## src/rtl/nubus_pkg.sv

```systemverilog
// Shared types and helpers for the NuBus block master: status codes, FSM
// encodings, TM line codes and the block-size address encoder.
package nubus_pkg;

   typedef enum logic [1:0] {
      ST_OK    = 2'd0,
      ST_ERR   = 2'd1,
      ST_TMO   = 2'd2,
      ST_RETRY = 2'd3
   } status_e;

   localparam logic [2:0] S_IDLE = 3'd0;
   localparam logic [2:0] S_ARB  = 3'd1;
   localparam logic [2:0] S_ADDR = 3'd2;
   localparam logic [2:0] S_DATA = 3'd3;
   localparam logic [2:0] S_DONE = 3'd4;

   localparam logic [1:0] TM_OK    = 2'b00;
   localparam logic [1:0] TM_ERR   = 2'b01;
   localparam logic [1:0] TM_TMO   = 2'b10;
   localparam logic [1:0] TM_RETRY = 2'b11;

   // Block transfers replace the low word-address bits with a one-hot size code.
   function automatic logic [31:0] blk_addr_encode(input logic [31:0] addr,
                                                   input logic [2:0]  len);
      logic [3:0] sz;
      sz = 4'b0001 << (len - 3'd1);
      if (len == 3'd0) return {addr[31:2], 2'b00};
      return {addr[31:6], sz, 2'b00};
   endfunction

endpackage

```

## src/rtl/nubus_block_master_if.sv

```systemverilog
// Requester-side and bus-side signal bundle of the NuBus block master.
interface nubus_block_master_if;
   logic        req_valid, req_ready, req_write;
   logic [31:0] req_addr;
   logic [2:0]  req_len;
   logic [31:0] wdata, rdata;
   logic        wdata_valid, wdata_ready, rdata_valid;
   logic        done;
   logic [1:0]  status;
   logic [4:0]  beats;
   logic        arb_grant, arbcy_o, rqst_o;
   logic        start_i, ack_i, tm1_i, tm0_i;
   logic        start_o, ack_o, tm1_o, tm0_o, tm_oe;
   logic [31:0] ad_i, ad_o;
   logic        ad_oe;

   modport master (
      input  req_valid, req_addr, req_write, req_len, wdata, wdata_valid,
             arb_grant, start_i, ack_i, tm1_i, tm0_i, ad_i,
      output req_ready, wdata_ready, rdata, rdata_valid, done, status, beats,
             arbcy_o, rqst_o, start_o, ack_o, tm1_o, tm0_o, tm_oe, ad_o, ad_oe
   );

   modport slave (
      output req_valid, req_addr, req_write, req_len, wdata, wdata_valid,
             arb_grant, start_i, ack_i, tm1_i, tm0_i, ad_i,
      input  req_ready, wdata_ready, rdata, rdata_valid, done, status, beats,
             arbcy_o, rqst_o, start_o, ack_o, tm1_o, tm0_o, tm_oe, ad_o, ad_oe
   );
endinterface

```

## src/rtl/nubus_block_wdt.sv

```systemverilog
// Per-beat watchdog: counts enabled cycles from a clear and saturates at
// all-ones, which is the terminal count.
module nubus_block_wdt #(
   parameter int WDT_W = 8
) (
   input  logic clk,
   input  logic rst,
   input  logic clr,
   input  logic en,
   output logic tc
);
   logic [WDT_W-1:0] cnt;

   always_ff @(posedge clk) begin
      if (rst || clr)     cnt <= '0;
      else if (en && !tc) cnt <= cnt + 1'b1;
   end

   assign tc = &cnt;
endmodule

```

## src/rtl/nubus_block_master.sv

```systemverilog
// NuBus master transfer engine: block reads/writes of 1..2^MAX_BLOCK_LOG2
// words with try-again retry, per-beat watchdog and streamed beat data.
module nubus_block_master
   import nubus_pkg::*;
#(
   parameter int MAX_BLOCK_LOG2 = 4,
   parameter int WDT_W          = 8,
   parameter int RETRY_MAX      = 3
) (
   input  logic                 nub_clk,
   input  logic                 nub_reset,
   nubus_block_master_if.master bus
);
   logic [2:0]  state_q;
   logic [31:0] addr_q, wd_hold_q, align_mask;
   logic        write_q, busy_q, underrun_q;
   logic [2:0]  len_q;
   logic [4:0]  beat_q, last_idx;
   logic [7:0]  retry_q;
   status_e     stat_q;
   logic [1:0]  code;
   logic        req_bad, accept, in_data, inter, fin_ok, strobe, wdt_tc, und_now;

   always_comb begin
      align_mask = ((32'd1 << ({2'b00, bus.req_len} + 5'd2)) - 32'd1) & ~32'd3;
      req_bad    = (bus.req_len > 3'(MAX_BLOCK_LOG2)) || ((bus.req_addr & align_mask) != '0);
      accept     = bus.req_valid && bus.req_ready;
      in_data    = (state_q == S_DATA);
      code       = {bus.tm1_i, bus.tm0_i};
      last_idx   = (5'd1 << len_q) - 5'd1;
      inter      = in_data && !bus.ack_i && bus.tm0_i && (beat_q != last_idx);
      fin_ok     = in_data && bus.ack_i && (code == TM_OK);
      strobe     = inter || fin_ok;
      // A write beat taken while the requester has nothing ready poisons the transfer.
      und_now    = underrun_q || (write_q && strobe && !bus.wdata_valid);
   end

   nubus_block_wdt #(.WDT_W(WDT_W)) u_wdt (
      .clk (nub_clk),
      .rst (nub_reset),
      .clr (!in_data || strobe),
      .en  (in_data),
      .tc  (wdt_tc)
   );

   always_ff @(posedge nub_clk) begin
      if (nub_reset)          busy_q <= 1'b0;
      else if (bus.start_i)   busy_q <= 1'b1;
      else if (bus.ack_i)     busy_q <= 1'b0;
   end

   always_ff @(posedge nub_clk) begin
      if (nub_reset) begin
         state_q    <= S_IDLE;
         addr_q     <= '0;
         write_q    <= 1'b0;
         len_q      <= '0;
         beat_q     <= '0;
         retry_q    <= '0;
         stat_q     <= ST_OK;
         underrun_q <= 1'b0;
         wd_hold_q  <= '0;
      end else begin
         if (bus.wdata_valid) wd_hold_q <= bus.wdata;
         case (state_q)
            S_IDLE: if (accept) begin
               addr_q     <= bus.req_addr;
               write_q    <= bus.req_write;
               len_q      <= bus.req_len;
               beat_q     <= '0;
               underrun_q <= 1'b0;
               stat_q     <= ST_ERR;
               state_q    <= req_bad ? S_DONE : S_ARB;
            end
            S_ARB:  if (bus.arb_grant && !busy_q && !bus.start_i) state_q <= S_ADDR;
            S_ADDR: state_q <= S_DATA;
            S_DATA: begin
               if (strobe) beat_q <= beat_q + 5'd1;
               underrun_q <= und_now;
               if (bus.ack_i) begin
                  if (code == TM_RETRY && retry_q < 8'(RETRY_MAX)) begin
                     retry_q    <= retry_q + 8'd1;
                     beat_q     <= '0;
                     underrun_q <= 1'b0;
                     state_q    <= S_ARB;
                  end else begin
                     // Bus codes map one-to-one onto status, including exhausted retry.
                     stat_q  <= und_now ? ST_ERR : status_e'(code);
                     state_q <= S_DONE;
                  end
               end else if (wdt_tc) begin
                  stat_q  <= und_now ? ST_ERR : ST_TMO;
                  state_q <= S_DONE;
               end
            end
            S_DONE: begin
               retry_q <= '0;
               state_q <= S_IDLE;
            end
            default: state_q <= S_IDLE;
         endcase
      end
   end

   always_comb begin
      bus.req_ready   = (state_q == S_IDLE) && !nub_reset;
      bus.wdata_ready = 1'b0;
      bus.rdata       = '0;
      bus.rdata_valid = 1'b0;
      bus.done        = 1'b0;
      bus.status      = 2'b00;
      bus.beats       = '0;
      bus.arbcy_o     = 1'b0;
      bus.rqst_o      = 1'b0;
      bus.start_o     = 1'b0;
      bus.ack_o       = 1'b0;
      bus.tm1_o       = 1'b0;
      bus.tm0_o       = 1'b0;
      bus.tm_oe       = 1'b0;
      bus.ad_o        = '0;
      bus.ad_oe       = 1'b0;
      case (state_q)
         S_ARB: begin
            bus.rqst_o  = 1'b1;
            bus.arbcy_o = 1'b1;
         end
         S_ADDR: begin
            bus.rqst_o  = 1'b1;
            bus.start_o = 1'b1;
            bus.ad_oe   = 1'b1;
            bus.tm_oe   = 1'b1;
            bus.tm1_o   = write_q;
            bus.tm0_o   = (len_q != 3'd0);
            bus.ad_o    = blk_addr_encode(addr_q, len_q);
         end
         S_DATA: begin
            bus.ad_oe       = write_q;
            bus.ad_o        = !write_q ? '0 : (bus.wdata_valid ? bus.wdata : wd_hold_q);
            bus.ack_o       = !bus.ack_i && wdt_tc;
            bus.wdata_ready = write_q && strobe;
            bus.rdata_valid = !write_q && strobe;
            bus.rdata       = (!write_q && strobe) ? bus.ad_i : '0;
         end
         S_DONE: begin
            bus.done   = 1'b1;
            bus.status = stat_q;
            bus.beats  = beat_q;
         end
         default: ;
      endcase
   end
endmodule

```

## src/flat_wrapper.sv

```systemverilog
// flat-port wrapper written by rule: the top's interface ports become plain ports
module nubus_block_master_flat import nubus_pkg::*;
#(
   parameter int MAX_BLOCK_LOG2 = 4,
   parameter int WDT_W          = 8,
   parameter int RETRY_MAX      = 3
)
  (nub_clk, nub_reset, bus_req_valid, bus_req_addr, bus_req_write, bus_req_len, bus_wdata, bus_wdata_valid, bus_arb_grant, bus_start_i, bus_ack_i, bus_tm1_i, bus_tm0_i, bus_ad_i, bus_req_ready, bus_wdata_ready, bus_rdata, bus_rdata_valid, bus_done, bus_status, bus_beats, bus_arbcy_o, bus_rqst_o, bus_start_o, bus_ack_o, bus_tm1_o, bus_tm0_o, bus_tm_oe, bus_ad_o, bus_ad_oe);
  nubus_block_master_if bus_i ();
  input  logic nub_clk;
  input  logic nub_reset;
  input wire logic [$bits(bus_i.req_valid)-1:0] bus_req_valid;
  input wire logic [$bits(bus_i.req_addr)-1:0] bus_req_addr;
  input wire logic [$bits(bus_i.req_write)-1:0] bus_req_write;
  input wire logic [$bits(bus_i.req_len)-1:0] bus_req_len;
  input wire logic [$bits(bus_i.wdata)-1:0] bus_wdata;
  input wire logic [$bits(bus_i.wdata_valid)-1:0] bus_wdata_valid;
  input wire logic [$bits(bus_i.arb_grant)-1:0] bus_arb_grant;
  input wire logic [$bits(bus_i.start_i)-1:0] bus_start_i;
  input wire logic [$bits(bus_i.ack_i)-1:0] bus_ack_i;
  input wire logic [$bits(bus_i.tm1_i)-1:0] bus_tm1_i;
  input wire logic [$bits(bus_i.tm0_i)-1:0] bus_tm0_i;
  input wire logic [$bits(bus_i.ad_i)-1:0] bus_ad_i;
  output wire logic [$bits(bus_i.req_ready)-1:0] bus_req_ready;
  output wire logic [$bits(bus_i.wdata_ready)-1:0] bus_wdata_ready;
  output wire logic [$bits(bus_i.rdata)-1:0] bus_rdata;
  output wire logic [$bits(bus_i.rdata_valid)-1:0] bus_rdata_valid;
  output wire logic [$bits(bus_i.done)-1:0] bus_done;
  output wire logic [$bits(bus_i.status)-1:0] bus_status;
  output wire logic [$bits(bus_i.beats)-1:0] bus_beats;
  output wire logic [$bits(bus_i.arbcy_o)-1:0] bus_arbcy_o;
  output wire logic [$bits(bus_i.rqst_o)-1:0] bus_rqst_o;
  output wire logic [$bits(bus_i.start_o)-1:0] bus_start_o;
  output wire logic [$bits(bus_i.ack_o)-1:0] bus_ack_o;
  output wire logic [$bits(bus_i.tm1_o)-1:0] bus_tm1_o;
  output wire logic [$bits(bus_i.tm0_o)-1:0] bus_tm0_o;
  output wire logic [$bits(bus_i.tm_oe)-1:0] bus_tm_oe;
  output wire logic [$bits(bus_i.ad_o)-1:0] bus_ad_o;
  output wire logic [$bits(bus_i.ad_oe)-1:0] bus_ad_oe;
  assign bus_i.req_valid = bus_req_valid;
  assign bus_i.req_addr = bus_req_addr;
  assign bus_i.req_write = bus_req_write;
  assign bus_i.req_len = bus_req_len;
  assign bus_i.wdata = bus_wdata;
  assign bus_i.wdata_valid = bus_wdata_valid;
  assign bus_i.arb_grant = bus_arb_grant;
  assign bus_i.start_i = bus_start_i;
  assign bus_i.ack_i = bus_ack_i;
  assign bus_i.tm1_i = bus_tm1_i;
  assign bus_i.tm0_i = bus_tm0_i;
  assign bus_i.ad_i = bus_ad_i;
  assign bus_req_ready = bus_i.req_ready;
  assign bus_wdata_ready = bus_i.wdata_ready;
  assign bus_rdata = bus_i.rdata;
  assign bus_rdata_valid = bus_i.rdata_valid;
  assign bus_done = bus_i.done;
  assign bus_status = bus_i.status;
  assign bus_beats = bus_i.beats;
  assign bus_arbcy_o = bus_i.arbcy_o;
  assign bus_rqst_o = bus_i.rqst_o;
  assign bus_start_o = bus_i.start_o;
  assign bus_ack_o = bus_i.ack_o;
  assign bus_tm1_o = bus_i.tm1_o;
  assign bus_tm0_o = bus_i.tm0_o;
  assign bus_tm_oe = bus_i.tm_oe;
  assign bus_ad_o = bus_i.ad_o;
  assign bus_ad_oe = bus_i.ad_oe;
  nubus_block_master #(.MAX_BLOCK_LOG2(MAX_BLOCK_LOG2), .WDT_W(WDT_W), .RETRY_MAX(RETRY_MAX)) u_core (.nub_clk(nub_clk), .nub_reset(nub_reset), .bus(bus_i));
endmodule
```

## config.mk

```make
export PLATFORM = asap7
export DESIGN_NAME = nubus_block_master_flat
export DESIGN_NICKNAME = d
export VERILOG_FILES = /design/src/rtl/nubus_pkg.sv /design/src/rtl/nubus_block_master_if.sv /design/src/rtl/nubus_block_wdt.sv /design/src/rtl/nubus_block_master.sv /design/src/flat_wrapper.sv
export SDC_FILE = /design/constraint.sdc
export NUM_CORES = 1
export LEC_CHECK = 0
export BUFFER_PORTS_ARGS = -buffer_cell BUFx2_ASAP7_75t_R
export CAP_MARGIN = 10
export CORE_AREA = 1.5 1.5 13.6 18.5
export CORNER = BC
export DETAILED_ROUTE_END_ITERATION = 6
export DIE_AREA = 0 0 15.1 20
export GPL_ROUTABILITY_DRIVEN = 0
export PLACE_DENSITY = 0.57
export SLEW_MARGIN = 20
export SYNTH_ARGS = -nofsm -noshare
export SYNTH_HDL_FRONTEND = slang
export SYNTH_SLANG_ARGS = --single-unit
```

## constraint.sdc

```tcl
# times in ps, capacitances in fF
create_clock -name nub_clk -period 580 [get_ports nub_clk]
set_input_delay 116 -clock nub_clk [delete_from_list [all_inputs] [get_ports nub_clk]]
set_output_delay 116 -clock nub_clk [all_outputs]
set_load 1 [all_outputs]
```

==> results.cfg, run 1 <==
[grt]
grt_start_max_net_pins = 55
grt_usage = 0.0702
grt_pass1_vias = 5232
grt_pass1_wl_mm = 2.73
grt_overflow = 0

[timing]
rsz0062_at_grt = no
finalSetupViolations = 0
final_hold_viol_count = 0
fin_worst_skew_ps = 3.23
tightest_slew_ps = 191
period_needed_ps = 432
min_period_over_period = 0.745
tns_ps = 0
slew_headroom = 0.402
fmax_mhz = 2320
slew_viol_final = 0

[synthesis]
synth_flop_cell = DFFHQNx1
synth_comb_area_leader = simple AND/OR/NAND/NOR gates
synth_adder_area_share = 0
synth_area_per_cell_um2 = 0.130
syn_nets = 643
ys_types = 32
ys.warnings.count = 1
synthCells = 534
synth_xor_area_frac = 0.00230
ys_ff_latch = 94
seq_area_frac_synth = 0.394
syn_area_um2 = 69.6
async_reset_ff_frac = 0
synth_compound_area_frac = 0.270
synth_simple_gate_area_frac = 0.271

[worst_setup_path]
startpoint_type = flop
worstSetupEndpointType = output pin
regToRegSetupSlack_ps = 273
r2r-end = u_core.u_wdt.cnt[6]
crit_path_start = u_core.len_q[1]
reg2reg_depth = 7
crit_type = flop to output pin
arrival_ps = 316
crit_required_ps = 464
path_max_fanout = 44
reg2reg_from = u_core.beat_q[0]

[clock_tree]
root_buffer = BUFx4
cts_buffers = 9
htreeDepth = 3
post-cts-setup-buffers = 0
clk_pin_slew_ps = 22
clock_sinks = 94
cts_tree = built
cts_resized = 0
hold_buffers = 0
clkLatencyLatePin_ps = 50
cts_buffer_depth = 2

[min_path]
hold_start = u_core.retry_q[3]
min_path_cells = 1
hold_end = u_core.retry_q[3]
hold_class = flop to flop

[power]
power_density_mw_per_mm2 = 8920
worst_ir_drop_vdd_mv = 2.38
p_leak_nw = 51.3
finalPower_mw = 0.771

[layout]
mostFrequentLayoutCells = BUFx2 (190), DFFHQNx1 (94), OA21x2 (63)
syn2layout_area_growth_pct = 24.2
nets = 807
num_antenna_cells = 0
fin_cells = 827
final_common_cell = BUFx2
drive_gt1_frac = 0.450

[flow_run]
drv_cap = 0

[outcome]
status = complete, no violations

[drt]
wirelength_mm = 1.79
via_per_inst = 6.58
dr.pass1.iters = 4
first_iter_violations = 92
wl_per_cell_um = 2.17
drc_errors = 0
antenna_left = 0
vias = 5445

[floorplan]
dieArea_um2 = 302
ios = 192
num_rows = 62
start_util = 0.345
die_w_um = 15.1
die_height_um = 20
core-area_um2 = 202

[placement]
hpwl_mm = 1.38
dp.cells = 811
portBuffers = 189
-- stage by stage --
stage / utilization / instance area [um2] / hold slack [ps] / worst slack [ps]
after floorplan: - / 69.6 / 34.8 / 241
after global placement: 0.418 / 84.2 / 36.1 / 177
after detailed placement: 0.418 / 84.2 / 35.9 / 175
after CTS: 0.429 / 86.5 / 36.8 / 150
after global routing: 0.429 / 86.5 / 38.3 / 137
final: 0.429 / 86.5 / 36.8 / 148
-- per-layer routing --
metal / wire (um) / part of all wire / vias to the layer above / GRT usage
M7: 0 / 0 / - / 0
M6: 0 / 0 / 0 / 0
M5: 121 / 0.068 / 0 / 0.0323
M4: 177 / 0.099 / 114 / 0.0320
M3: 813 / 0.45 / 352 / 0.133
M2: 679 / 0.38 / 2810 / 0.148
M1: - / - / 2169 / -
-- worst max path at each step --
stage                      endpoint
finish              bus_rdata_valid
global route        bus_rdata_valid
floorplan             bus_rdata[10]
detailed placement  bus_rdata_valid
CTS                    bus_ad_o[19]
global placement    bus_wdata_ready
-- power breakdown --
| part | internal (mW) | total [mW] | switching (mW) |
|---|---|---|---|
| logic | 0.123 | 0.239 | 0.115 |
| registers | 0.316 | 0.363 | 0.0463 |
| clock network | 0.0795 | 0.170 | 0.0902 |
-- logic make-up after synthesis --
group,after synthesis
AND/OR/NAND/NOR,210
flip-flops,94
XOR/XNOR,1
AO/OA/AOI/OAI,164
buffers and inverters,65
-- cell type report --
| type | instances | area [um2] |
|---|---|---|
| tap | 124 | 3.62 |
| clock inverter | 4 | 0.612 |
| timing repair buffer | 194 | 14.3 |
| clock buffer | 12 | 1.66 |
| sequential | 94 | 27.4 |
| inverter | 24 | 1.05 |
| fill | 1054 | 115 |
| multi-input combinational | 375 | 37.8 |
-- synthesized netlist by cell type (all sizes together), types with 2 or more instances --
cell / instances / area share
AO31: 2 / 0.0067
AND4: 3 / 0.0044
AOI21: 3 / 0.0050
AO32: 5 / 0.0084
OA21: 63 / 0.092
DFFHQN: 94 / 0.39
NAND2: 47 / 0.059
OA211: 7 / 0.012
OR3: 15 / 0.019
AND3: 53 / 0.067
OR2: 9 / 0.011
AO21: 20 / 0.025
NOR2: 58 / 0.073
INV: 24 / 0.015
AND5: 2 / 0.0034
OAI22: 26 / 0.054
AND2: 19 / 0.025
OAI21: 34 / 0.057
BUF: 41 / 0.048
-- state kept, by name, summed over array words and instances (netlist names) --
register	flops
u_core.busy_q	1
u_core.retry_q	8
u_core.wd_hold_q	32
u_core.len_q	3
u_core.addr_q	30
u_core.underrun_q	1
u_core.u_wdt.cnt	8
u_core.beat_q	5
u_core.write_q	1
u_core.stat_q	2
u_core.state_q	3
-- worst max-delay path, stage by stage, from the launching register on --
cell,delay [ps]
DFFHQNx1,60
AND2x4,26
OR5x1,32
AO32x1,27
AO22x2,60
AND2x2,33
BUFx2,15
No activity file was read; power rests on OpenSTA's default activity.
==> run 2: changes to the inputs <==
==> constraint.sdc (replaced) <==
# times in ps, capacitances in fF
create_clock -name nub_clk -period 400 [get_ports nub_clk]
set_input_delay 80 -clock nub_clk [delete_from_list [all_inputs] [get_ports nub_clk]]
set_output_delay 80 -clock nub_clk [all_outputs]
set_load 1 [all_outputs]
==> run 2 against run 1 <==
Via count grew 0.28%. Combinational power grew 48%. Count of clock-buffer cells in the layout is the same. Register-to-register slack lost 180 ps. Global-route usage shrank 0.059 points.
==> results.cfg, run 2 (synthesized netlist as in run 1, its figures left out) <==
[worst_setup_path]
arrival_ps = 307
cpPeakStageDelay_ps = 62
startpoint_type = flop
crit_path_start = u_core.len_q[1]
crit_required_ps = 320
r2r-end = u_core.u_wdt.cnt[6]
worst_path_max_delay_cell = AO22x2
critPathBufInv = 1
path_delay_family = simple AND/OR/NAND/NOR gates
reg2reg_from = u_core.len_q[1]
reg2reg_depth = 7
crit_type = flop to output pin
path_max_fanout = 44
regToRegSetupSlack_ps = 98
path_cells = AND2x4, OR5x1, AO32x1, AO22x2, AND2x2, BUFx2
worstSetupEndpointType = output pin

[drt]
dr.pass1.iters = 4
antenna_left = 0
first_iter_violations = 101
wirelength_mm = 1.76
via_per_inst = 6.57
wl_per_cell_um = 2.12
drc_errors = 0
vias = 5460

[timing]
period_needed_ps = 387
tightest_slew_ps = 194
min_period_over_period = 0.967
final_hold_viol_count = 0
fin_worst_skew_ps = 3.66
rsz0062_at_grt = no
slew_viol_final = 0
slew_headroom = 0.392
holdWs_ps = 36.9
fin_ws_ps = 13.4
tns_ps = 0
finalSetupViolations = 0
fmax_mhz = 2590

[floorplan]
core-area_um2 = 202
ios = 192
num_rows = 62
dieArea_um2 = 302
start_util = 0.345
die_height_um = 20
die_w_um = 15.1

[min_path]
hold_end = u_core.retry_q[3]
hold_start = u_core.retry_q[3]
hold_class = flop to flop
min_path_cells = 1

[clock_tree]
clock_sinks = 94
root_buffer = BUFx4
cts_tree = built
clkLatencyLatePin_ps = 50
cts_buffers = 9
clk_pin_slew_ps = 23
htreeDepth = 3
hold_buffers = 0
cts_buffer_depth = 2

[grt]
grt_overflow = 0
grt_start_max_net_pins = 67
grt_pass1_vias = 5279
grt_pass1_wl_mm = 2.72
grt_usage = 0.0696

[layout]
final_util = 0.435
mostFrequentLayoutCells = BUFx2 (189), DFFHQNx1 (93), OA21x2 (63)
largest_reg_flops = 32
drive_gt1_frac = 0.454
top_regs = u_core.wd_hold_q x32, u_core.addr_q x30
final_common_cell = BUFx2
nets = 811
regMostFlops = u_core.wd_hold_q
fin_area_um2 = 87.6
num_antenna_cells = 0
syn2layout_area_growth_pct = 25.9

[power]
p_leak_nw = 52.4
comb_power_share = 0.303
clkPwrFrac = 0.256
switching_share = 0.318
power_density_mw_per_mm2 = 13400
intPower_mw = 0.798
worst_ir_drop_vdd_mv = 3.13
seqPwrFrac = 0.441
switchingPower_mw = 0.372

[placement]
dpl-instance-area_um2 = 84.5
hpwl_mm = 1.37
pre_cts_slack_ps = 66.5
portBuffers = 189

[outcome]
status = complete, no violations

[flow_run]
drv_cap = 0
-- run 2: worst register-to-register path: stages (launching register included) --
cell,delay (ps)
DFFHQNx1,61
INVx1,17
OA211x2,31
OAI21x1,9
AO32x1,22
AO22x2,64
NOR3x1,54
OA211x2,43
-- run 2: repair_timing --
action	in CTS	in global routing
resized for setup	0	1
setup buffers	0	0
setup endpoints to repair	0	1
-- run 2: per-stage QoR --
stage | total power [mW] | cells
4_1_cts | 1.18 | 831
2_1_floorplan | 0.816 | 534
5_1_grt | 1.21 | 831
6_report | 1.17 | 831
3_3_place_gp | 0.883 | 815
3_5_place_dp | 0.887 | 815
-- run 2: area by class of cell --
| cell class | instances | area [um2] |
|---|---|---|
| clock buffers | 12 | 2.23 |
| clock inverters | 4 | 0.846 |
| fillers | 1037 | 114 |
| inverters | 24 | 1.05 |
| multi-input cells | 375 | 37.8 |
| flip-flops and latches | 94 | 27.4 |
| well taps | 124 | 3.62 |
| repair buffers | 198 | 14.6 |
-- run 2: power groups by stage --
stage	clock, mW	combinational, mW	sequential, mW
CTS	0.304	0.356	0.517
finish	0.299	0.354	0.516
global placement	0	0.352	0.531
detailed placement	0	0.355	0.532
global route	0.314	0.373	0.520
floorplan	0	0.294	0.522
-- run 2: per-layer routing --
layer	track usage	wire, um	up-vias
M5	0.0375	141	2
M4	0.0318	187	127
M6	0	0	0
M3	0.129	783	333
M2	0.145	651	2821
M7	0	0	-
M1	-	-	2177
-- run 2: how the worst max path moves through the flow --
| stage | cells past startpoint | endpoint | slack, ps |
|---|---|---|---|
| 6_report | 6 | bus_wdata_ready | 13 |
| 5_1_grt | 6 | bus_wdata_ready | 1 |
| 4_1_cts | 6 | bus_rdata_valid | 10 |
| 3_5_place_dp | 7 | bus_rdata_valid | 66 |
| 3_3_place_gp | 7 | bus_wdata_ready | 69 |
| 2_1_floorplan | 7 | bus_rdata_valid | 116 |
==> run 3: changes to the inputs <==
--- a/config.mk
+++ b/config.mk
@@ -7,12 +7,14 @@
 export LEC_CHECK = 0
 export BUFFER_PORTS_ARGS = -buffer_cell BUFx2_ASAP7_75t_R
 export CAP_MARGIN = 10
+export CELL_PAD_IN_SITES_DETAIL_PLACEMENT = 1
+export CELL_PAD_IN_SITES_GLOBAL_PLACEMENT = 1
 export CORE_AREA = 1.5 1.5 13.6 18.5
 export CORNER = BC
 export DETAILED_ROUTE_END_ITERATION = 6
 export DIE_AREA = 0 0 15.1 20
 export GPL_ROUTABILITY_DRIVEN = 0
-export PLACE_DENSITY = 0.57
+export PLACE_DENSITY = 0.72
 export SLEW_MARGIN = 20
 export SYNTH_ARGS = -nofsm -noshare
 export SYNTH_HDL_FRONTEND = slang
==> run 3 against run 2 <==
First-iteration DRC count decreased by 14%. Worst hold slack improved by 0.39 ps. Die area unchanged. Critical path type unchanged. Largest cell class unchanged. Largest power group unchanged.
==> results.cfg, run 3 (synthesized netlist as in run 1, its figures left out) <==
[placement]
portBuffers = 189
dp.cells = 817
dpl-instance-area_um2 = 84.7
pre_cts_slack_ps = 81.2
hpwl_mm = 1.50

[clock_tree]
cts_resized = 0
hold_buffers = 0
clk_pin_slew_ps = 22
post-cts-setup-buffers = 0
cts_buffer_depth = 2
htreeDepth = 3
clkLatencyLatePin_ps = 50
cts_buffers = 9
cts_tree = built
clock_sinks = 94
root_buffer = BUFx4

[worst_setup_path]
reg2reg_from = u_core.beat_q[0]
startpoint_type = flop
crit_required_ps = 320
arrival_ps = 295
crit_path_start = u_core.len_q[1]
crit_type = flop to output pin
path_max_fanout = 35
worstSetupEndpointType = output pin

[drt]
top_layer_used = M5
wirelength_mm = 1.88
first_iter_violations = 87
wl_m2_um = 668
drc_errors = 0
antenna_left = 0
via_per_inst = 6.62
vias = 5516
wl_per_cell_um = 2.26
dr.pass1.iters = 4
dr_wl_m3_um = 889
wl_m4_um = 189

[timing]
tns_ps = 0
finalSetupViolations = 0
period_needed_ps = 375
fin_worst_skew_ps = 3.77
min_period_over_period = 0.938
final_hold_viol_count = 0
slew_viol_final = 0
holdWs_ps = 37.3
fin_ws_ps = 24.7
tightest_slew_ps = 155
rsz0062_at_grt = no
slew_headroom = 0.517
fmax_mhz = 2660

[grt]
grt_pass1_vias = 5578
grt_pass1_wl_mm = 2.90
grt_overflow = 0
grt_start_max_net_pins = 49
grt_usage = 0.0745

[power]
worst_ir_drop_vdd_mv = 2.66
switching_share = 0.343
p_leak_nw = 51.3
comb_power_share = 0.329
intPower_mw = 0.704
seqPwrFrac = 0.482
switchingPower_mw = 0.368
clkPwrFrac = 0.188
power_density_mw_per_mm2 = 12400

[min_path]
hold_class = flop to flop
hold_start = u_core.retry_q[4]

[flow_run]
drv_cap = 0

[floorplan]
start_util = 0.345
ios = 192
dieArea_um2 = 302
die_height_um = 20
num_rows = 62
core-area_um2 = 202
die_w_um = 15.1

[layout]
fin_area_um2 = 86.5
regMostFlops = u_core.wd_hold_q
top_regs = u_core.wd_hold_q x32, u_core.addr_q x30
syn2layout_area_growth_pct = 24.3
fin_cells = 833
final_common_cell = BUFx2
mostFrequentLayoutCells = BUFx2 (189), DFFHQNx1 (94), OA21x2 (63)
largest_reg_flops = 32
drive_gt1_frac = 0.454
num_antenna_cells = 0
nets = 813

[outcome]
status = complete, no violations
-- run 3: cell types whose count changed in the layout (fill, tap and decap cells not counted), sizes merged --
cell	previous run	this run
CKINVDC	2	1
INV	26	29
-- run 3: path summary, 6_finish.rpt --
kind,to,slack (ps),cells past startpoint
setup / recovery,bus_wdata_ready,25,6
setup reg to reg,u_core.u_wdt.cnt[6],94,8
hold / removal,u_core.retry_q[4],37,1
hold reg to reg,u_core.retry_q[4],37,1
-- run 3: layer usage --
metal,vias to the layer above,GRT usage
M5,0,0.0377
M7,-,0
M3,317,0.146
M2,2903,0.148
M6,0,0
M1,2181,-
M4,115,0.0344
-- run 3: final cells by class --
cell class                      instances  area [um2]
Fill cell                            1305         115
Clock buffer                           10        1.04
Multi-Input combinational cell        375        37.8
Inverter                               24        1.05
Tap cell                              124        3.62
Clock inverter                          6       0.744
Timing Repair Buffer                  200        14.8
Sequential cell                        94        27.4
-- run 3: critical path, cell delays in order, from the launching register on --
cell and delay (ps):
DFFHQNx1 60, AND2x4 26, OR5x1 33, AO32x1 27
AO22x2 47, AND2x2 29, BUFx2 14
-- run 3: through the flow --
| stage | power, mW | utilization |
|---|---|---|
| floorplan | 0.816 | - |
| global placement | 0.879 | 0.420 |
| detailed placement | 0.888 | 0.420 |
| CTS | 1.08 | 0.429 |
| global route | 1.11 | 0.429 |
| finish | 1.07 | 0.429 |
-- run 3: power by group through the flow --
stage | Clock [mW] | Sequential [mW] | Combinational [mW]
floorplan | 0 | 0.522 | 0.294
global placement | 0 | 0.530 | 0.349
detailed placement | 0 | 0.533 | 0.355
CTS | 0.207 | 0.518 | 0.356
global route | 0.218 | 0.522 | 0.372
finish | 0.202 | 0.517 | 0.353
